This run uses the IHP SG13G2 PDK with a modified .lib file. The gates' delay, capacitance and power values were changed, so the results differ from those of the original IHP SG13G2. The other PDK files (.lef, .gds, wire RC) are unchanged.

<file path="src/rtl/rgb_pkg.sv">
// -----------------------------------------------------------------------------
// rgb_pkg
// Shared definitions for the RGB sequencer:
//   - mode_e         : operating mode encodings (OFF / CYCLE / BLINK / HOLD)
//   - RGB_*_BIT      : bit positions of the red/green/blue drives in a 3-bit word
//   - COLOUR_*       : named colour constants
//   - IDX_FIRST/LAST : range of the CYCLE colour index (0 is never used)
//   - next_colour_idx: 1 -> 2 -> ... -> 7 -> 1 successor
//   - gate_rgb       : blank an RGB word when the PWM stage is in its off time
// -----------------------------------------------------------------------------
package rgb_pkg;

   typedef enum logic [1:0] {
      MODE_OFF   = 2'b00,
      MODE_CYCLE = 2'b01,
      MODE_BLINK = 2'b10,
      MODE_HOLD  = 2'b11
   } mode_e;

   localparam int unsigned RGB_R_BIT = 32'd2;
   localparam int unsigned RGB_G_BIT = 32'd1;
   localparam int unsigned RGB_B_BIT = 32'd0;

   localparam logic [2:0] COLOUR_OFF = 3'b000;
   localparam logic [2:0] RED        = 3'b100;
   localparam logic [2:0] GREEN      = 3'b010;
   localparam logic [2:0] BLUE       = 3'b001;
   localparam logic [2:0] WHITE      = 3'b111;

   localparam logic [2:0] IDX_FIRST  = 3'd1;
   localparam logic [2:0] IDX_LAST   = 3'd7;

   // Successor in the 1..7 colour walk; an illegal 0 recovers to the start.
   function automatic logic [2:0] next_colour_idx(input logic [2:0] idx);
      logic [2:0] nxt;
      if ((idx == IDX_LAST) || (idx == 3'd0)) begin
         nxt = IDX_FIRST;
      end else begin
         nxt = idx + 3'd1;
      end
      return nxt;
   endfunction

   // Pass the colour through while the PWM stage is on, otherwise dark.
   function automatic logic [2:0] gate_rgb(input logic [2:0] rgb, input logic on);
      logic [2:0] res;
      if (on) begin
         res = rgb;
      end else begin
         res = COLOUR_OFF;
      end
      return res;
   endfunction

endpackage

</file>
<file path="src/rtl/tick_divider.sv">
// -----------------------------------------------------------------------------
// tick_divider
// Prescaler producing a registered one-cycle pulse every DIV clock cycles.
// The counter runs 0..DIV-1 while enabled and is cleared while disabled, so a
// re-enable always starts a fresh, full period.
//
// Parameters:
//   DIV    : division ratio, must be >= 2
// Ports:
//   clk    : input  clock, rising edge
//   rst    : input  asynchronous active-high reset
//   enable : input  1 = count, 0 = clear counter and suppress the tick
//   tick   : output registered pulse, high for one cycle as the counter wraps
// -----------------------------------------------------------------------------
module tick_divider
   import rgb_pkg::*;
#(
   parameter int unsigned DIV = 32'd8
) (
   input  logic clk,
   input  logic rst,
   input  logic enable,
   output logic tick
);

   localparam int unsigned      CNT_W   = (DIV > 32'd1) ? $clog2(DIV) : 32'd1;
   localparam logic [CNT_W-1:0] CNT_MAX = CNT_W'(DIV - 32'd1);

   logic [CNT_W-1:0] cnt_q;
   logic [CNT_W-1:0] cnt_d;
   logic             tick_q;
   logic             tick_d;

   // Next counter value and tick flag.
   always_comb begin
      cnt_d  = '0;
      tick_d = 1'b0;
      if (!enable) begin
         cnt_d  = '0;
         tick_d = 1'b0;
      end else if (cnt_q == CNT_MAX) begin
         cnt_d  = '0;
         tick_d = 1'b1;
      end else begin
         cnt_d  = cnt_q + CNT_W'(1);
         tick_d = 1'b0;
      end
   end

   // Counter and tick registers.
   always_ff @(posedge clk or posedge rst) begin
      if (rst) begin
         cnt_q  <= '0;
         tick_q <= 1'b0;
      end else begin
         cnt_q  <= cnt_d;
         tick_q <= tick_d;
      end
   end

   assign tick = tick_q;

endmodule

</file>
<file path="src/rtl/rgb_sequencer.sv">
// -----------------------------------------------------------------------------
// rgb_sequencer
// Drives a 3-bit RGB LED with four modes: OFF, colour CYCLE (1..7), BLINK of a
// selected colour, and HOLD of a selected colour. A PWM stage scales the
// brightness; a tick_divider sets the step rate for CYCLE and BLINK.
//
// Parameters:
//   CLK_HZ     : input clock frequency in Hz
//   STEP_HZ    : step rate in Hz (CLK_HZ/STEP_HZ must be >= 2)
//   PWM_BITS   : width of brightness and of the PWM counter
// Ports:
//   clk        : input  clock, rising edge
//   rst        : input  asynchronous active-high reset
//   enable     : input  1 = run, 0 = blank display and freeze state
//   mode       : input  00 OFF, 01 CYCLE, 10 BLINK, 11 HOLD
//   colour     : input  colour for BLINK/HOLD (bit2 R, bit1 G, bit0 B)
//   brightness : input  PWM duty, 0 = dark, all-ones = always on
//   display    : output registered RGB drive
//   colour_idx : output current CYCLE colour index, 1..7
//   step_tick  : output one-cycle pulse at each step boundary
// -----------------------------------------------------------------------------
module rgb_sequencer
   import rgb_pkg::*;
#(
   parameter int unsigned CLK_HZ   = 32'd100_000_000,
   parameter int unsigned STEP_HZ  = 32'd1,
   parameter int unsigned PWM_BITS = 32'd4
) (
   input  logic                clk,
   input  logic                rst,
   input  logic                enable,
   input  logic [1:0]          mode,
   input  logic [2:0]          colour,
   input  logic [PWM_BITS-1:0] brightness,
   output logic [2:0]          display,
   output logic [2:0]          colour_idx,
   output logic                step_tick
);

   localparam int unsigned         DIV         = CLK_HZ / STEP_HZ;
   localparam logic [PWM_BITS-1:0] BRIGHT_FULL = '1;

   logic                step_tick_s;
   logic                pwm_on_s;
   logic [PWM_BITS-1:0] pwm_cnt_q;
   logic [PWM_BITS-1:0] pwm_cnt_d;
   mode_e               mode_s;
   mode_e               mode_q;
   logic [2:0]          colour_idx_q;
   logic                blink_phase_q;
   logic [2:0]          display_q;
   logic [2:0]          display_d;

   tick_divider #(
      .DIV(DIV)
   ) u_step_div (
      .clk   (clk),
      .rst   (rst),
      .enable(enable),
      .tick  (step_tick_s)
   );

   assign mode_s = mode_e'(mode);

   // Free-running PWM counter, held at zero while disabled.
   always_comb begin
      pwm_cnt_d = '0;
      if (enable) begin
         pwm_cnt_d = pwm_cnt_q + PWM_BITS'(1);
      end else begin
         pwm_cnt_d = '0;
      end
   end

   // PWM counter register.
   always_ff @(posedge clk or posedge rst) begin
      if (rst) begin
         pwm_cnt_q <= '0;
      end else begin
         pwm_cnt_q <= pwm_cnt_d;
      end
   end

   // Full-scale brightness is forced on; otherwise the compare gives
   // brightness on-cycles per 2^PWM_BITS period. Brightness is used live.
   assign pwm_on_s = (brightness == BRIGHT_FULL) || (pwm_cnt_q < brightness);

   // Next display word from the registered mode/index/phase and live inputs.
   always_comb begin
      display_d = COLOUR_OFF;
      if (!enable) begin
         display_d = COLOUR_OFF;
      end else begin
         case (mode_q)
            MODE_OFF:   display_d = COLOUR_OFF;
            MODE_CYCLE: display_d = gate_rgb(colour_idx_q, pwm_on_s);
            MODE_BLINK: display_d = gate_rgb(blink_phase_q ? colour : COLOUR_OFF, pwm_on_s);
            MODE_HOLD:  display_d = gate_rgb(colour, pwm_on_s);
            default:    display_d = COLOUR_OFF;
         endcase
      end
   end

   // Mode FSM with colour index, blink phase and registered display.
   // A mode change takes priority over a coincident step tick, so entering
   // CYCLE or BLINK always starts from index 1 / the on phase.
   always_ff @(posedge clk or posedge rst) begin
      if (rst) begin
         mode_q        <= MODE_OFF;
         colour_idx_q  <= IDX_FIRST;
         blink_phase_q <= 1'b1;
         display_q     <= COLOUR_OFF;
      end else begin
         display_q <= display_d;
         if (enable) begin
            if (mode_s != mode_q) begin
               mode_q <= mode_s;
               case (mode_s)
                  MODE_CYCLE: colour_idx_q  <= IDX_FIRST;
                  MODE_BLINK: blink_phase_q <= 1'b1;
                  default:    ;
               endcase
            end else if (step_tick_s) begin
               case (mode_q)
                  MODE_CYCLE: colour_idx_q  <= next_colour_idx(colour_idx_q);
                  MODE_BLINK: blink_phase_q <= ~blink_phase_q;
                  default:    ;
               endcase
            end
         end
      end
   end

   assign display    = display_q;
   assign colour_idx = colour_idx_q;
   assign step_tick  = step_tick_s;

endmodule

</file>
<file path="config.mk">
export PLATFORM = ihp-sg13g2
export DESIGN_NAME = rgb_sequencer
export DESIGN_NICKNAME = d
export VERILOG_FILES = /design/src/rtl/rgb_pkg.sv /design/src/rtl/tick_divider.sv /design/src/rtl/rgb_sequencer.sv
export SDC_FILE = /design/constraint.sdc
export NUM_CORES = 1
export LEC_CHECK = 0
export ABC_AREA = 0
export ABC_CLOCK_PERIOD_IN_PS = 2000
export BUFFER_PORTS_ARGS = -buffer_cell sg13g2_buf_2
export CORE_ASPECT_RATIO = 0.8
export CORE_MARGIN = 24
export CORE_UTILIZATION = 51
export DETAILED_ROUTE_END_ITERATION = 8
export LIB_FILES = /design/modified/sg13g2_stdcell_typ_1p20V_25C.lib
export PLACE_DENSITY = 0.78
export SYNTH_ARGS = -nofsm -noshare
export SYNTH_HDL_FRONTEND = slang
export SYNTH_HIERARCHICAL = 1
export SYNTH_SLANG_ARGS = --single-unit
export TNS_END_PERCENT = 30
</file>
<file path="constraint.sdc">
create_clock -name clk -period 2 [get_ports clk]
set_input_delay 0.4 -clock clk [delete_from_list [all_inputs] [get_ports clk]]
set_output_delay 0.4 -clock clk [all_outputs]
set_load 0.01 [all_outputs]
</file>
<file path="ihp-sg13g2_excerpts/config.mk">
# Some lines of ihp-sg13g2/config.mk
# A value set with ?= is a default, which the design's own settings replace.
export DONT_USE_CELLS += \
sg13g2_lgcp_1 \
sg13g2_sighold \
sg13g2_slgcp_1 \
sg13g2_dfrbp_2
export CORE_MARGIN ?= 17.5
export PLACE_DENSITY ?= 0.65
export MIN_ROUTING_LAYER    ?= Metal2
export MAX_ROUTING_LAYER    ?= Metal5
</file>
<file path="ihp-sg13g2_excerpts/tech.lef">
# Some lines of ihp-sg13g2/lef/sg13g2_tech.lef
LAYER Metal2
  TYPE ROUTING ;
  DIRECTION VERTICAL ;
  PITCH 0.48 ;
  WIDTH 0.20 ;
END Metal2
LAYER Metal3
  TYPE ROUTING ;
  DIRECTION HORIZONTAL ;
  PITCH 0.42 ;
  WIDTH 0.20 ;
END Metal3
LAYER Metal4
  TYPE ROUTING ;
  DIRECTION VERTICAL ;
  PITCH 0.48 ;
  WIDTH 0.20 ;
END Metal4
LAYER Metal5
  TYPE ROUTING ;
  DIRECTION HORIZONTAL ;
  PITCH 0.42 ;
  WIDTH 0.20 ;
END Metal5
# Some lines of ihp-sg13g2/lef/sg13g2_stdcell.lef
SITE CoreSite
  CLASS CORE ;
  SIZE 0.48 BY 3.78 ;
END CoreSite
</file>
<file path="ihp-sg13g2_excerpts/setRC.tcl">
# Some lines of ihp-sg13g2/setRC.tcl
# kohm/um and pF/um, for estimates until the routed wires are extracted.
set_layer_rc -layer Metal2 -resistance 2.53519E-03 -capacitance 1.69121E-04
set_layer_rc -layer Metal3 -resistance 1.54329E-03 -capacitance 1.82832E-04
set_layer_rc -layer Metal4 -resistance 6.31424E-04 -capacitance 1.66454E-04
set_layer_rc -layer Metal5 -resistance 6.84051E-04 -capacitance 8.57431E-05
set_wire_rc -signal -resistance 2.07259E-03 -capacitance 1.73072E-04
set_wire_rc -clock -resistance 2.48603E-03 -capacitance 1.44812E-04
</file>
<file path="ihp-sg13g2_excerpts/modified/cells.lib">
/* modified .lib (not the original values) */
/* Excerpt of the modified library that the flow read. Cells: for some kinds of gate, the type with
   the most total area after synthesis (run 1). Some cells of the worst setup path after synthesis
   (run 1) are included. Delay tables are given for some arcs of that path, cut to the rows and
   columns near its slews and loads. Where several tables fit an arc's edges, the slowest sets its
   delay; tables that set no delay on this path are left out. Further tables are examples, with
   their first few index points only. Other cells, attributes and tables are omitted. */
/* /design/modified/sg13g2_stdcell_typ_1p20V_25C.lib (modified) */
library (sg13g2_stdcell_typ_1p20V_25C) {
  delay_model : table_lookup;
  capacitive_load_unit (1,pf);
  leakage_power_unit : "1pW";
  time_unit : "1ns";
  voltage_unit : "1V";
  nom_voltage : 1.2;
  power_lut_template (POWER_7x7ds1) {
    variable_1 : input_transition_time;
    variable_2 : total_output_net_capacitance;
  }
  lu_table_template (TIMING_DELAY_7x7ds1) {
    variable_1 : input_net_transition;
    variable_2 : total_output_net_capacitance;
  }
  power_lut_template (passive_POWER_7x1ds1) {
    variable_1 : input_transition_time;
  }
  cell (sg13g2_a221oi_1) {
    area : 14.5152;
    cell_leakage_power : 115.235;
    pin (Y) {
      direction : "output";
      function : "!((A1*A2)+(B1*B2)+C1)";
      timing () {
        related_pin : "B2";
        timing_sense : negative_unate;
        timing_type : combinational;
        when : "(A1 * !A2 * B1 * !C1)";
        cell_rise (TIMING_DELAY_7x7ds1) {
          index_1 ("0.0186, 0.0966, 0.174");
          index_2 ("0.001, 0.0234, 0.039");
          values ( \
            "0.106263, 0.303831, 0.439711", \
            "0.134904, 0.334214, 0.470424", \
            "0.155914, 0.360698, 0.497073" \
          );
        }
      }
      internal_power () {
        related_pin : "C1";
        rise_power (POWER_7x7ds1) {
          index_1 ("0.0186, 0.0966, 0.174");
          index_2 ("0.001, 0.0234");
          values ( \
            "0.00515994, 0.00559256", \
            "0.00496155, 0.00526168", \
            "0.00514791, 0.00526853" \
          );
        }
      }
    }
    pin (A1) {
      direction : "input";
      capacitance : 0.00252157;
    }
    pin (A2) {
      direction : "input";
      capacitance : 0.0025521;
    }
    pin (B1) {
      direction : "input";
      capacitance : 0.00248585;
    }
    pin (B2) {
      direction : "input";
      capacitance : 0.0025675;
    }
    pin (C1) {
      direction : "input";
      capacitance : 0.00242752;
    }
  }
  cell (sg13g2_and2_1) {
    area : 9.072;
    cell_leakage_power : 127.977;
    pin (X) {
      direction : "output";
      function : "(A*B)";
      timing () {
        related_pin : "A";
        timing_sense : positive_unate;
        timing_type : combinational;
        cell_rise (TIMING_DELAY_7x7ds1) {
          index_1 ("0.0186, 0.0966, 0.174");
          index_2 ("0.001, 0.0234");
          values ( \
            "0.0576788, 0.117521", \
            "0.0856839, 0.146373", \
            "0.104062, 0.16547" \
          );
        }
      }
    }
    pin (A) {
      direction : "input";
      capacitance : 0.00266969;
    }
    pin (B) {
      direction : "input";
      capacitance : 0.00266293;
    }
  }
  cell (sg13g2_buf_4) {
    area : 14.5152;
    cell_leakage_power : 367.716;
    pin (X) {
      direction : "output";
      function : "A";
      timing () {
        related_pin : "A";
        timing_sense : positive_unate;
        timing_type : combinational;
        cell_fall (TIMING_DELAY_7x7ds1) {
          index_1 ("0.0186, 0.0966, 0.174");
          index_2 ("0.001, 0.0936");
          values ( \
            "0.0537024, 0.108916", \
            "0.0858668, 0.141947", \
            "0.107091, 0.164966" \
          );
        }
      }
    }
    pin (A) {
      direction : "input";
      capacitance : 0.00277661;
    }
  }
  cell (sg13g2_dfrbpq_1) {
    area : 48.9888;
    cell_leakage_power : 495.201;
    pin (Q) {
      direction : "output";
      function : "IQ";
      timing () {
        related_pin : "CLK";
        timing_sense : non_unate;
        timing_type : rising_edge;
        cell_rise (TIMING_DELAY_7x7ds1) {
          index_1 ("0.0186, 0.0966, 0.174");
          index_2 ("0.001, 0.0234");
          values ( \
            "0.207895, 0.294669", \
            "0.257864, 0.345404", \
            "0.292004, 0.379383" \
          );
        }
      }
    }
    pin (CLK) {
      direction : "input";
      capacitance : 0.0025758;
      internal_power () {
        rise_power (passive_POWER_7x1ds1) {
          index_1 ("0.0186, 0.0966");
          values ( \
            "0.0117096, 0.0113001" \
          );
        }
      }
    }
    pin (D) {
      direction : "input";
      capacitance : 0.00132025;
    }
    pin (RESET_B) {
      direction : "input";
      capacitance : 0.00473059;
    }
    ff (IQ,IQN) {
      clear : "RESET_B'";
      clocked_on : "CLK";
      next_state : "D";
    }
  }
  cell (sg13g2_inv_1) {
    area : 5.4432;
    cell_leakage_power : 44.7323;
    pin (Y) {
      direction : "output";
      function : "!(A)";
      timing () {
        related_pin : "A";
        timing_sense : negative_unate;
        timing_type : combinational;
        cell_rise (TIMING_DELAY_7x7ds1) {
          index_1 ("0.0186, 0.0966, 0.174");
          index_2 ("0.001, 0.0234");
          values ( \
            "0.0213873, 0.0882928", \
            "0.0414267, 0.132474", \
            "0.0514377, 0.167471" \
          );
        }
      }
    }
    pin (A) {
      direction : "input";
      capacitance : 0.00226529;
    }
  }
  cell (sg13g2_mux2_2) {
    area : 19.9584;
    cell_leakage_power : 330.942;
    pin (X) {
      direction : "output";
      function : "(!S*A0)+(S*A1)";
      timing () {
        related_pin : "A0";
        timing_sense : positive_unate;
        timing_type : combinational;
        cell_rise (TIMING_DELAY_7x7ds1) {
          index_1 ("0.0186, 0.0966, 0.174");
          index_2 ("0.001, 0.0468");
          values ( \
            "0.107114, 0.199637", \
            "0.15195, 0.245006", \
            "0.184523, 0.279532" \
          );
        }
      }
    }
    pin (A0) {
      direction : "input";
      capacitance : 0.00255031;
    }
    pin (A1) {
      direction : "input";
      capacitance : 0.00264525;
    }
    pin (S) {
      direction : "input";
      capacitance : 0.00463881;
    }
  }
  cell (sg13g2_nand4_1) {
    area : 10.8864;
    cell_leakage_power : 130.032;
    pin (Y) {
      direction : "output";
      function : "!(A*B*C*D)";
      timing () {
        related_pin : "B";
        timing_sense : negative_unate;
        timing_type : combinational;
        cell_fall (TIMING_DELAY_7x7ds1) {
          index_1 ("0.0186, 0.0966, 0.174");
          index_2 ("0.001, 0.0234, 0.039");
          values ( \
            "0.0868923, 0.304022, 0.453269", \
            "0.118467, 0.343094, 0.493074", \
            "0.140954, 0.380146, 0.531228" \
          );
        }
      }
    }
    pin (A) {
      direction : "input";
      capacitance : 0.00289974;
    }
    pin (B) {
      direction : "input";
      capacitance : 0.00304044;
    }
    pin (C) {
      direction : "input";
      capacitance : 0.00305936;
    }
    pin (D) {
      direction : "input";
      capacitance : 0.00302933;
    }
  }
  cell (sg13g2_nor2_1) {
    area : 7.2576;
    cell_leakage_power : 82.9235;
    pin (Y) {
      direction : "output";
      function : "!(A+B)";
      timing () {
        related_pin : "A";
        timing_sense : negative_unate;
        timing_type : combinational;
        cell_rise (TIMING_DELAY_7x7ds1) {
          index_1 ("0.0186, 0.0966");
          index_2 ("0.001, 0.0234");
          values ( \
            "0.0411089, 0.169459", \
            "0.0642984, 0.199959" \
          );
        }
      }
    }
    pin (A) {
      direction : "input";
      capacitance : 0.00231092;
    }
    pin (B) {
      direction : "input";
      capacitance : 0.00221849;
    }
  }
  cell (sg13g2_o21ai_1) {
    area : 9.072;
    cell_leakage_power : 129.173;
    pin (Y) {
      direction : "output";
      function : "!((A1+A2)*B1)";
      timing () {
        related_pin : "A1";
        timing_sense : negative_unate;
        timing_type : combinational;
        cell_rise (TIMING_DELAY_7x7ds1) {
          index_1 ("0.0186, 0.0966, 0.174");
          index_2 ("0.001, 0.0234");
          values ( \
            "0.0608258, 0.203501", \
            "0.086767, 0.232989", \
            "0.103634, 0.258226" \
          );
        }
      }
      internal_power () {
        related_pin : "B1";
        rise_power (POWER_7x7ds1) {
          index_1 ("0.0186, 0.0966, 0.174");
          index_2 ("0.001, 0.0234");
          values ( \
            "0.00188149, 0.00245205", \
            "0.0017111, 0.00218983", \
            "0.00187584, 0.00202912" \
          );
        }
      }
    }
    pin (A1) {
      direction : "input";
      capacitance : 0.00310183;
    }
    pin (A2) {
      direction : "input";
      capacitance : 0.00307335;
    }
    pin (B1) {
      direction : "input";
      capacitance : 0.00295286;
    }
  }
  cell (sg13g2_or3_1) {
    area : 12.7008;
    cell_leakage_power : 162.158;
    pin (X) {
      direction : "output";
      function : "(A+B+C)";
      timing () {
        related_pin : "B";
        timing_sense : positive_unate;
        timing_type : combinational;
        cell_fall (TIMING_DELAY_7x7ds1) {
          index_1 ("0.0186, 0.0966");
          index_2 ("0.001, 0.0234");
          values ( \
            "0.14348, 0.227465", \
            "0.175025, 0.25931" \
          );
        }
      }
    }
    pin (A) {
      direction : "input";
      capacitance : 0.00197161;
    }
    pin (B) {
      direction : "input";
      capacitance : 0.001921;
    }
    pin (C) {
      direction : "input";
      capacitance : 0.00182634;
    }
  }
  cell (sg13g2_or4_1) {
    area : 14.5152;
    pin (X) {
      direction : "output";
      function : "(A+B+C+D)";
      timing () {
        related_pin : "B";
        timing_sense : positive_unate;
        timing_type : combinational;
        cell_fall (TIMING_DELAY_7x7ds1) {
          index_1 ("0.0186, 0.0966");
          index_2 ("0.001, 0.0234");
          values ( \
            "0.203084, 0.300449", \
            "0.232793, 0.330334" \
          );
        }
      }
    }
    pin (A) {
      direction : "input";
      capacitance : 0.00196677;
    }
    pin (B) {
      direction : "input";
      capacitance : 0.00189783;
    }
    pin (C) {
      direction : "input";
      capacitance : 0.00187294;
    }
    pin (D) {
      direction : "input";
      capacitance : 0.00181054;
    }
  }
  cell (sg13g2_xnor2_1) {
    area : 14.5152;
    cell_leakage_power : 264.883;
    pin (Y) {
      direction : "output";
      function : "!(A^B)";
      timing () {
        related_pin : "A";
        timing_sense : non_unate;
        timing_type : combinational;
        cell_rise (TIMING_DELAY_7x7ds1) {
          index_1 ("0.0186, 0.0966");
          index_2 ("0.001, 0.0234, 0.039");
          values ( \
            "0.0495005, 0.169638, 0.251476", \
            "0.0745634, 0.198911, 0.28108" \
          );
        }
      }
    }
    pin (A) {
      direction : "input";
      capacitance : 0.0047223;
    }
    pin (B) {
      direction : "input";
      capacitance : 0.00427418;
    }
  }
}
</file>
Results with the modified .lib:
======== Cells and area after synthesis (run 1), for the excerpt's cell types ========
instances and area
  library cell      number  area of all instances (µm²)
  dfrbpq_1          41      2008.5
  a221oi_1          12      174.2
  o21ai_1           19      172.4
  xnor2_1           9       130.6
  nor2_1            17      123.4
  or3_1             9       114.3
  buf_4             7       101.6
  nand4_1           9       98.0
  and2_1            9       81.6
  inv_1             13      70.8
  or4_1             3       43.5
  mux2_2            2       39.9
  other types (17)  85      901.6
  all cells         235     4060.4

======== Slew, load and delay along the worst setup path after synthesis (run 1) ========
Ideal clock, no wire load.
launch
  path kind ............................... register -> register
  launch clock arrival .................... 0.0000 ns
arc by arc
  library cell  timing arc  edge in and out  slew at the input (ns)  load (pF)  cell delay (ns)  arrival at the output (ns)
  dfrbpq_1      CLK->Q      rise->rise       0.0000                  0.0186     0.2642           0.2642
  nand4_1       B->Y        rise->fall       0.1129                  0.0027     0.1401           0.4043
  buf_4         A->X        fall->fall       0.0972                  0.0229     0.0993           0.5036
  or4_1         B->X        fall->fall       0.0298                  0.0064     0.2310           0.7346
  buf_4         A->X        fall->fall       0.0603                  0.0256     0.0857           0.8202
  or3_1         B->X        fall->fall       0.0305                  0.0025     0.1540           0.9742
  a221oi_1      B2->Y       fall->rise       0.0381                  0.0013     0.1162           1.0904
at the end point
  arrival ................................. 1.0904 ns
  required time ........................... 1.8173 ns
  slack ................................... 0.7269 ns

Results with the modified .lib:
==> results of run 1 <==
## cell families after synthesis
logic type / count (synthesis) / synth area share
buffers and inverters: 25 / 0.0635
AOI/OAI and AO/OA: 43 / 0.116
xor gates and xnor gates: 16 / 0.0572
DFF: 41 / 0.495
and+or+nand+nor: 108 / 0.259
muxes: 2 / 0.00983
## worst max-delay path, stage by stage, from the launching register on
cell and delay, ns:
dfrbpq_1 0.32, nand4_1 0.29, or4_1 0.37, buf_1 0.13, buf_1 0.10, or3_1 0.16, a221oi_1 0.15
## sequential cells by signal (all words and copies together), names as in the netlist
name and flops:
u_step_div/cnt_q 27, pwm_cnt_q 4, colour_idx 3, display 3
mode_q 2, blink_phase_q 1, u_step_div/tick 1
## final cells by class
| cell class | instances | share of cell area |
|---|---|---|
| flip-flops and latches | 41 | 0.456 |
| multi-input cells | 169 | 0.408 |
| clock buffers | 16 | 0.0528 |
| repair buffers | 35 | 0.0652 |
| inverters | 14 | 0.0177 |
## metal layers
metal | up-vias | part of all wire | track usage
Metal3 | 17 | 0.44 | 0.0774
Metal5 | - | 0 | 0
Metal4 | 0 | 0.011 | 0
Metal1 | 952 | - | -
Metal2 | 775 | 0.55 | 0.126
## path summary, 6_finish.rpt
kind                                     startpoint                   end  slack (ns)  depth (start not counted)
worst max-delay path            u_step_div/cnt_q[8]  u_step_div/cnt_q[21]        0.30                          6
worst min-delay path                         enable          pwm_cnt_q[1]        0.39                          2
worst max register to register  u_step_div/cnt_q[8]  u_step_div/cnt_q[21]        0.30                          6
worst min register to register        blink_phase_q         blink_phase_q        0.40                          2
max in group asynchronous                       rst  u_step_div/cnt_q[11]        0.98                          4
min in group asynchronous                       rst          pwm_cnt_q[3]        0.60                          2
## stage by stage
stage	hold slack [ns]	power (W)	setup slack, ns
after global placement	0.378	0.00142	0.485
after floorplan	0.348	0.00137	0.727
after detailed placement	0.379	0.00142	0.331
after global routing	0.383	0.00212	0.163
final	0.388	0.00206	0.295
after CTS	0.385	0.00208	0.311
## synth_stat cells, types with 3 or more instances
| cell type | n | area, um2 |
|---|---|---|
| nor2_1 | 17 | 123 |
| nor3_1 | 11 | 99.8 |
| or3_1 | 9 | 114 |
| and3_1 | 5 | 63.5 |
| or4_1 | 3 | 43.5 |
| nand3_1 | 9 | 81.6 |
| o21ai_1 | 19 | 172 |
| nor2b_1 | 5 | 45.4 |
| inv_1 | 13 | 70.8 |
| buf_8 | 3 | 70.8 |
| a21oi_1 | 5 | 45.4 |
| a22oi_1 | 5 | 54.2 |
| xnor2_1 | 9 | 131 |
| and2_1 | 9 | 81.6 |
| nand2b_1 | 7 | 63.5 |
| nand4_1 | 9 | 98.0 |
| nand3b_1 | 4 | 50.8 |
| a221oi_1 | 12 | 174 |
| buf_4 | 7 | 102 |
| nand2_1 | 13 | 94.3 |
| nor4_1 | 3 | 32.7 |
| xor2_1 | 7 | 102 |
| dfrbpq_1 | 41 | 2010 |
## report_power, final
group          internal [W]  switching [W]  total [W]
sequential          0.00123      0.0000230    0.00125
clock              0.000479       0.000178   0.000657
combinational     0.0000951      0.0000591   0.000154
total               0.00180       0.000260    0.00206
==> summary.txt, run 1 <==
Outcome
  – Outcome: completed

Route
  – Routed len/inst: 23.2 um
  – DRT antenna net count: 0
  – Pre-antenna DRT Iters: 4
  – Total number of vias: 1,744
  – Via/cell ratio: 6.34
  – Initial DRC Count: 92
  – Metal4 Wirelength: 70 um
  – Drt total wl: 6390 um
  – Drt drc: 0
  – Wire length on Metal2: 3510 um
  – Metal3 WL: 2820 um

Clock tree
  – CTS tree: built
  – CTS Buf Count: 9
  – Post-CTS Setup Repair Bufs: 0
  – CTS clk-pin slew, worst paths: 0.04 ns
  – PostCTS Resize Cnt: 0
  – Clk buf depth: 2
  – H-tree Lvls: 3
  – Hold buffer count at CTS: 0
  – Worst skew pair latency: 0.18 ns
  – Root Driver: buf_4
  – Clock Sinks: 41

Cells and area
  – Most common cell after layout, fill and taps aside: dfrbpq_1
  – Util after Layout: 0.586
  – Final net count: 282
  – Most frequent cells in the layout: 41 x dfrbpq_1, 19 x o21ai_1, 18 x buf_2
  – Sequential cell area: 2010 um2
  – Finished Layout Cells: 275
  – # diodes: 0
  – Multi-input gate area: 1790 um2
  – Fillers: 419
  – Design Area, Final: 4400 um2
  – Fraction of layout cells with a size suffix above 1: 0.142
  – Layout Area Growth over Synthesis: 8.36%

Global route
  – Initial antenna violation count: 0
  – Largest net degree at the start of global routing: 9
  – GRT Util Overall: 0.0493
  – Vias in the first global route: 1,739
  – Remaining Overflow, GRT: 0
  – First-pass GRT wire length: 10,500 um

Floorplanning
  – Starting Density: 0.541
  – I/O pins: 19
  – Core box area: 7510 um2
  – Tapcells: 0
  – # rows: 20
  – Die area: 18,900 um2
  – Die X-Extent: 148 um
  – Die H: 128 um

Timing
  – RSZ-0062 raised after global routing: no
  – Post-layout minimum cycle time: 1.70 ns
  – Hold Vio Cnt, Final: 0
  – Max-fanout violation count: 0
  – Tightest Pin Transition: 0.383 ns
  – Final setup viols: 0
  – Ratio of final minimum period to clock period: 0.852
  – Rel. slew slack: 0.847
  – Clock Skew: 0.00288 ns
  – Post-Route Setup TNS: 0 ns
  – Final Max Slew Viols: 0
  – F_max: 587 MHz

Placed design
  – Gpl congestion: 0.488
  – Placed cell area: 4170 um2
  – Inst Count DP: 259
  – Post-detail-place hpwl: 4860 um
  – Port bufs: 18

Setup path
  – CP required: 1.99 ns
  – CP endpoint kind: register
  – CP max FO: 6
  – Critical Setup Path Class: reg -> reg
  – Element type at the critical path start: register
  – Critical Path AT: 1.70 ns

Yosys
  – Post-Syn Instances: 235
  – Synthesized flop and latch total: 41
  – Mapped Area: 4060 um2
  – Post-synth top flop: dfrbpq_1
  – Synth warnings: 4
  – Sequential area share after synthesis: 0.495
  – Post-Syn Nets: 247
  – Post-synth cell types: 29
  – Mean Syn Cell Area: 17.3 um2

Min path
  – HP Class: in -> reg

Power
  – Lkg Pwr: 180 nW
  – P per Cell Area: 469 nW/um2
  – Peak VDD IR: 2.76 mV

Flow run
  – # Max-Cap Violations: 0
Note: power is estimated with default switching activity, not from simulation.
==> inputs of run 2 (changes only) <==
Settings changed: CORE_MARGIN 24 to 20.
Results with the modified .lib:
==> run 2 against run 1 <==
Combinational power about the same; global-route usage increased by 0.56 points; power about the same; via count grew 2.6%; flip-flop and latch count is the same; sequential power about the same; worst hold slack better by 0.010 ns; highest routed layer unchanged; largest power group unchanged; fmax increased by 5.9%; count of clock-buffer cells in the layout unchanged; cell area unchanged.
==> summary.txt, run 2 (synthesized netlist as in run 1, its figures left out) <==
Setup path
  – CP required: 1.99 ns
  – CP endpoint kind: register
  – Worst path slowest cell: dfrbpq_1
  – Element type at the critical path start: register
  – Max incr delay on CP: 0.31 ns
  – Critical Setup Path Class: reg -> reg
  – CP max FO: 8
  – Top cell by count, worst path: buf_1
  – Worst path cell trace: nand4_1, or4_1, buf_1, buf_1, or3_1, a221oi_1
  – Reg2Reg Depth: 6
  – R2R setup slack: 0.39 ns
  – Critical Path AT: 1.60 ns

Cells and area
  – Multi-input gate area: 1790 um2
  – Max reg flops: 27
  – Sequential cell area: 2010 um2
  – Largest registers: u_step_div/cnt_q (27), pwm_cnt_q (4)
  – Biggest register: u_step_div/cnt_q
  – Fillers: 410
  – Final net count: 282
  – Design Area, Final: 4400 um2
  – Fraction of layout cells with a size suffix above 1: 0.142
  – # diodes: 0
  – Finished Layout Cells: 275
  – Most frequent cells in the layout: 41 x dfrbpq_1, 19 x o21ai_1, 18 x buf_2
  – Layout Area Growth over Synthesis: 8.36%
  – Most common cell after layout, fill and taps aside: dfrbpq_1

Placed design
  – Setup WS pre-CTS: 0.391 ns
  – Gpl congestion: 0.462
  – Post-detail-place hpwl: 4770 um
  – Placed cell area: 4170 um2
  – Port bufs: 18
  – Inst Count DP: 259

Global route
  – Initial antenna violation count: 0
  – GRT Util Overall: 0.0549
  – Largest net degree at the start of global routing: 9
  – Remaining Overflow, GRT: 0
  – First-pass GRT wire length: 10,500 um
  – Vias in the first global route: 1,844

Min path
  – HP Class: reg -> reg
  – Worst hold stages: 2

Timing
  – Hold Vio Cnt, Final: 0
  – Post-Route Setup TNS: 0 ns
  – Clock Skew: 0.00180 ns
  – Tightest Pin Transition: 0.428 ns
  – Final worst setup slack: 0.391 ns
  – Final setup viols: 0
  – Rel. slew slack: 0.829
  – Max-fanout violation count: 0
  – Ratio of final minimum period to clock period: 0.805
  – F_max: 621 MHz
  – RSZ-0062 raised after global routing: no
  – Post-layout minimum cycle time: 1.61 ns
  – Final Max Slew Viols: 0

Clock tree
  – PostCTS Resize Cnt: 0
  – CTS Buf Count: 9
  – Clk buf depth: 2
  – CTS clk-pin slew, worst paths: 0.04 ns
  – Root Driver: buf_4
  – Hold buffer count at CTS: 0
  – H-tree Lvls: 3
  – Clock Sinks: 41
  – Worst skew pair latency: 0.18 ns
  – CTS tree: built
  – Post-CTS Setup Repair Bufs: 0

Route
  – Pre-antenna DRT Iters: 4
  – Via/cell ratio: 6.51
  – Initial DRC Count: 101
  – Wire length on Metal2: 3440 um
  – Metal3 WL: 2860 um
  – Drt total wl: 6380 um
  – DRT antenna net count: 0
  – Routed len/inst: 23.2 um
  – Drt drc: 0
  – Total number of vias: 1,790
  – Metal4 Wirelength: 91 um

Floorplanning
  – Starting Density: 0.541
  – Core box area: 7510 um2
  – Die area: 16,700 um2
  – Die H: 120 um
  – I/O pins: 19
  – Tapcells: 0
  – Die X-Extent: 140 um
  – # rows: 20

Power
  – Peak VDD IR: 4.18 mV
  – Clock network fraction of total power: 0.319
  – Combinational Power Share: 0.075
  – Switching Fraction: 0.127
  – P per Cell Area: 469 nW/um2
  – Seq pwr share: 0.606
  – Lkg Pwr: 180 nW
  – Internal power: 0.00180 W
  – P_sw: 0.000261 W

Flow run
  – # Max-Cap Violations: 0

Outcome
  – Outcome: completed
## run 2: cell counts in the layout (fill, tap and decap cells not counted)
Identical to the previous run, type by type.
## run 2: area by class of cell
type,count,area share
flip-flops and latches,41,0.456
multi-input cells,169,0.408
repair buffers,35,0.0652
inverters,14,0.0177
clock buffers,16,0.0528
## run 2: power groups by stage
stage,clock network [W],registers (W),logic (W)
after global routing,0.000704,0.00125,0.000168
after floorplan,0,0.00126,0.000105
final,0.000658,0.00125,0.000154
after detailed placement,0,0.00126,0.000156
after CTS,0.000669,0.00125,0.000156
after global placement,0,0.00126,0.000153
## run 2: critical path: cells and delay by family (launching register included)
family          cells  cell delay, ns
simple gates        3            0.73
flops               1            0.31
buf+inv             2            0.24
compound gates      1            0.14
## run 2: per-stage QoR
| step | util | hold slack (ns) | total power, W |
|---|---|---|---|
| after global placement | 0.555 | 0.369 | 0.00142 |
| after detailed placement | 0.555 | 0.383 | 0.00142 |
| after CTS | 0.586 | 0.397 | 0.00208 |
| final | 0.586 | 0.399 | 0.00206 |
| after floorplan | - | 0.348 | 0.00137 |
| after global routing | 0.586 | 0.408 | 0.00213 |
## run 2: final timing paths
path	start	to
worst max-delay path	u_step_div/cnt_q[8]	u_step_div/cnt_q[18]
worst min-delay path	u_step_div/cnt_q[26]	u_step_div/cnt_q[26]
worst max register to register	u_step_div/cnt_q[8]	u_step_div/cnt_q[18]
worst min register to register	u_step_div/cnt_q[26]	u_step_div/cnt_q[26]
max in group asynchronous	rst	u_step_div/cnt_q[10]
min in group asynchronous	rst	u_step_div/cnt_q[19]
## run 2: layer usage
metal | global-route usage | vias up | share of wire
Metal1 | - | 949 | -
Metal4 | 0 | 0 | 0.014
Metal2 | 0.139 | 807 | 0.54
Metal3 | 0.0876 | 34 | 0.45
Metal5 | 0 | - | 0
==> inputs of run 3 (changes only) <==
Settings changed: ABC_CLOCK_PERIOD_IN_PS 2000 to 1470, PLACE_DENSITY 0.78 to 0.81.
Clock period 2 ns to 1.47 ns, I/O delays scaled along.
Results with the modified .lib:
==> run 3 against run 2 <==
Sequential power rose by 36%; final cell count rose by 5.8%; flip-flop and latch count did not move; core utilization rose by 1.6 points; die area did not move; wire length rose by 5.3%; cell area rose by 2.8%; global-route usage barely moved; count of clock-buffer cells in the layout did not move.
==> summary.txt, run 3 (synthesized netlist as in run 1, its figures left out) <==
Clock tree
  – CTS tree: built
  – Clk buf depth: 2
  – Root Driver: buf_4
  – H-tree Lvls: 3
  – CTS Buf Count: 9
  – Clock Sinks: 41
  – Worst skew pair latency: 0.18 ns
  – CTS clk-pin slew, worst paths: 0.04 ns

Route
  – Initial DRC Count: 118
  – DRT antenna net count: 0
  – Drt drc: 0
  – Total number of vias: 1,862
  – Pre-antenna DRT Iters: 4
  – Drt total wl: 6720 um
  – Via/cell ratio: 6.40
  – Routed len/inst: 23.1 um

Timing
  – Final Max Slew Viols: 0
  – F_max: 700 MHz
  – Post-Route Setup TNS: 0 ns
  – Tightest Pin Transition: 0.210 ns
  – Ratio of final minimum period to clock period: 0.972
  – Max-fanout violation count: 0
  – Post-layout minimum cycle time: 1.43 ns
  – Clock Skew: 0.00437 ns
  – Final setup viols: 0
  – Hold Vio Cnt, Final: 0
  – Final worst setup slack: 0.0413 ns
  – Rel. slew slack: 0.916

Floorplanning
  – Starting Density: 0.541
  – Die H: 120 um
  – Tapcells: 0
  – Die X-Extent: 140 um
  – I/O pins: 19
  – Die area: 16,700 um2
  – Core box area: 7510 um2
  – # rows: 20

Power
  – Lkg Pwr: 178 nW
  – Peak VDD IR: 6.38 mV
  – P per Cell Area: 622 nW/um2
  – Pwr Total: 0.00281 W

Cells and area
  – Most frequent cells in the layout: 40 x dfrbpq_1, 31 x buf_1, 20 x buf_2
  – Biggest register: u_step_div/cnt_q
  – Layout Area Growth over Synthesis: 11.3%
  – Most common cell after layout, fill and taps aside: dfrbpq_1
  – Design Area, Final: 4520 um2
  – Fraction of layout cells with a size suffix above 1: 0.144
  – Util after Layout: 0.602
  – Largest registers: u_step_div/cnt_q (27), pwm_cnt_q (4)
  – Final net count: 298
  – # diodes: 0
  – Max reg flops: 27
  – Fillers: 401

Placed design
  – Post-detail-place hpwl: 5050 um
  – Setup WS pre-CTS: -0.0128 ns
  – Port bufs: 18
  – Gpl congestion: 0.475
  – Placed cell area: 4230 um2

Global route
  – Vias in the first global route: 1,774
  – GRT Util Overall: 0.0554
  – Initial antenna violation count: 0
  – Largest net degree at the start of global routing: 9
  – Remaining Overflow, GRT: 0
  – First-pass GRT wire length: 10,400 um

Setup path
  – Worst R2R Start: u_step_div/cnt_q[5]
  – R2R setup slack: 0.04 ns
  – Max incr delay on CP: 0.33 ns
  – Worst path slowest cell: dfrbpq_1
  – Critical Setup Path Class: reg -> reg
  – CP endpoint kind: register
  – CP required: 1.46 ns
  – CP max FO: 8
  – Reg2Reg Depth: 5
  – Worst path cell trace: nand4_1, or4_1, buf_1, or3_1, a221oi_1
  – Element type at the critical path start: register
  – Reg2reg end: u_step_div/cnt_q[16]
  – Critical Path AT: 1.42 ns

Min path
  – HP Class: in -> reg
  – Worst hold stages: 2
  – Hold Path End: u_step_div/tick
  – Hold_sp: enable

Outcome
  – Outcome: completed

Flow run
  – # Max-Cap Violations: 0
==> run 3: worst max-delay path by stage <==
| stage | from | end | slack (ns) | cells past startpoint |
|---|---|---|---|---|
| 2_1_floorplan | u_step_div/cnt_q[0] | u_step_div/cnt_q[24] | 0.20 | 6 |
| 3_3_place_gp | u_step_div/cnt_q[2] | u_step_div/cnt_q[14] | 0.08 | 5 |
| 3_5_place_dp | u_step_div/cnt_q[2] | u_step_div/cnt_q[14] | -0.01 | 5 |
| 4_1_cts | u_step_div/cnt_q[2] | u_step_div/cnt_q[20] | 0.002 | 5 |
| 5_1_grt | u_step_div/cnt_q[3] | u_step_div/cnt_q[14] | -0.01 | 6 |
| 6_report | u_step_div/cnt_q[5] | u_step_div/cnt_q[16] | 0.04 | 5 |
==> run 3: critical path: cells and delay by family (launching register included) <==
kind	cells	cell delay, ns
buffers and inverters	1	0.12
AO/OA/AOI/OAI	1	0.14
AND/OR/NAND/NOR	3	0.65
flip-flops	1	0.33
==> run 3: layer usage <==
metal | wire, um | part of all wire | GRT usage | up-vias
Metal5 | 19 | 0.0028 | 0 | -
Metal4 | 155 | 0.023 | 0 | 3
Metal3 | 2900 | 0.43 | 0.0880 | 47
Metal2 | 3650 | 0.54 | 0.141 | 830
Metal1 | - | - | - | 982
==> run 3: power breakdown <==
| part | total, W | internal [W] | switching [W] |
|---|---|---|---|
| logic | 0.000218 | 0.000132 | 0.0000858 |
| registers | 0.00170 | 0.00167 | 0.0000305 |
| clock network | 0.000892 | 0.000652 | 0.000240 |
| total | 0.00281 | 0.00245 | 0.000356 |
==> run 3: final cells by class <==
type,count,area (um2),share of cell area
multi-input cells,169,1790,0.397
flip-flops and latches,41,2010,0.445
inverters,14,78.0,0.0173
repair buffers,51,406,0.0899
clock buffers,16,232,0.0514
==> run 3: per-stage QoR <==
stage / std cells / hold WS (ns)
after floorplan: 235 / 0.348
after global placement: 268 / 0.379
after detailed placement: 268 / 0.383
after CTS: 284 / 0.283
after global routing: 291 / 0.270
final: 291 / 0.294
==> run 3: timing repair <==
| item | 4_1_cts | 5_1_grt |
|---|---|---|
| pin swaps | 2 | 5 |
| setup buffers | 0 | 7 |
| hold buffers | 0 | 0 |
| gates resized for setup | 0 | 1 |
| setup endpoints to repair | 5 | 10 |
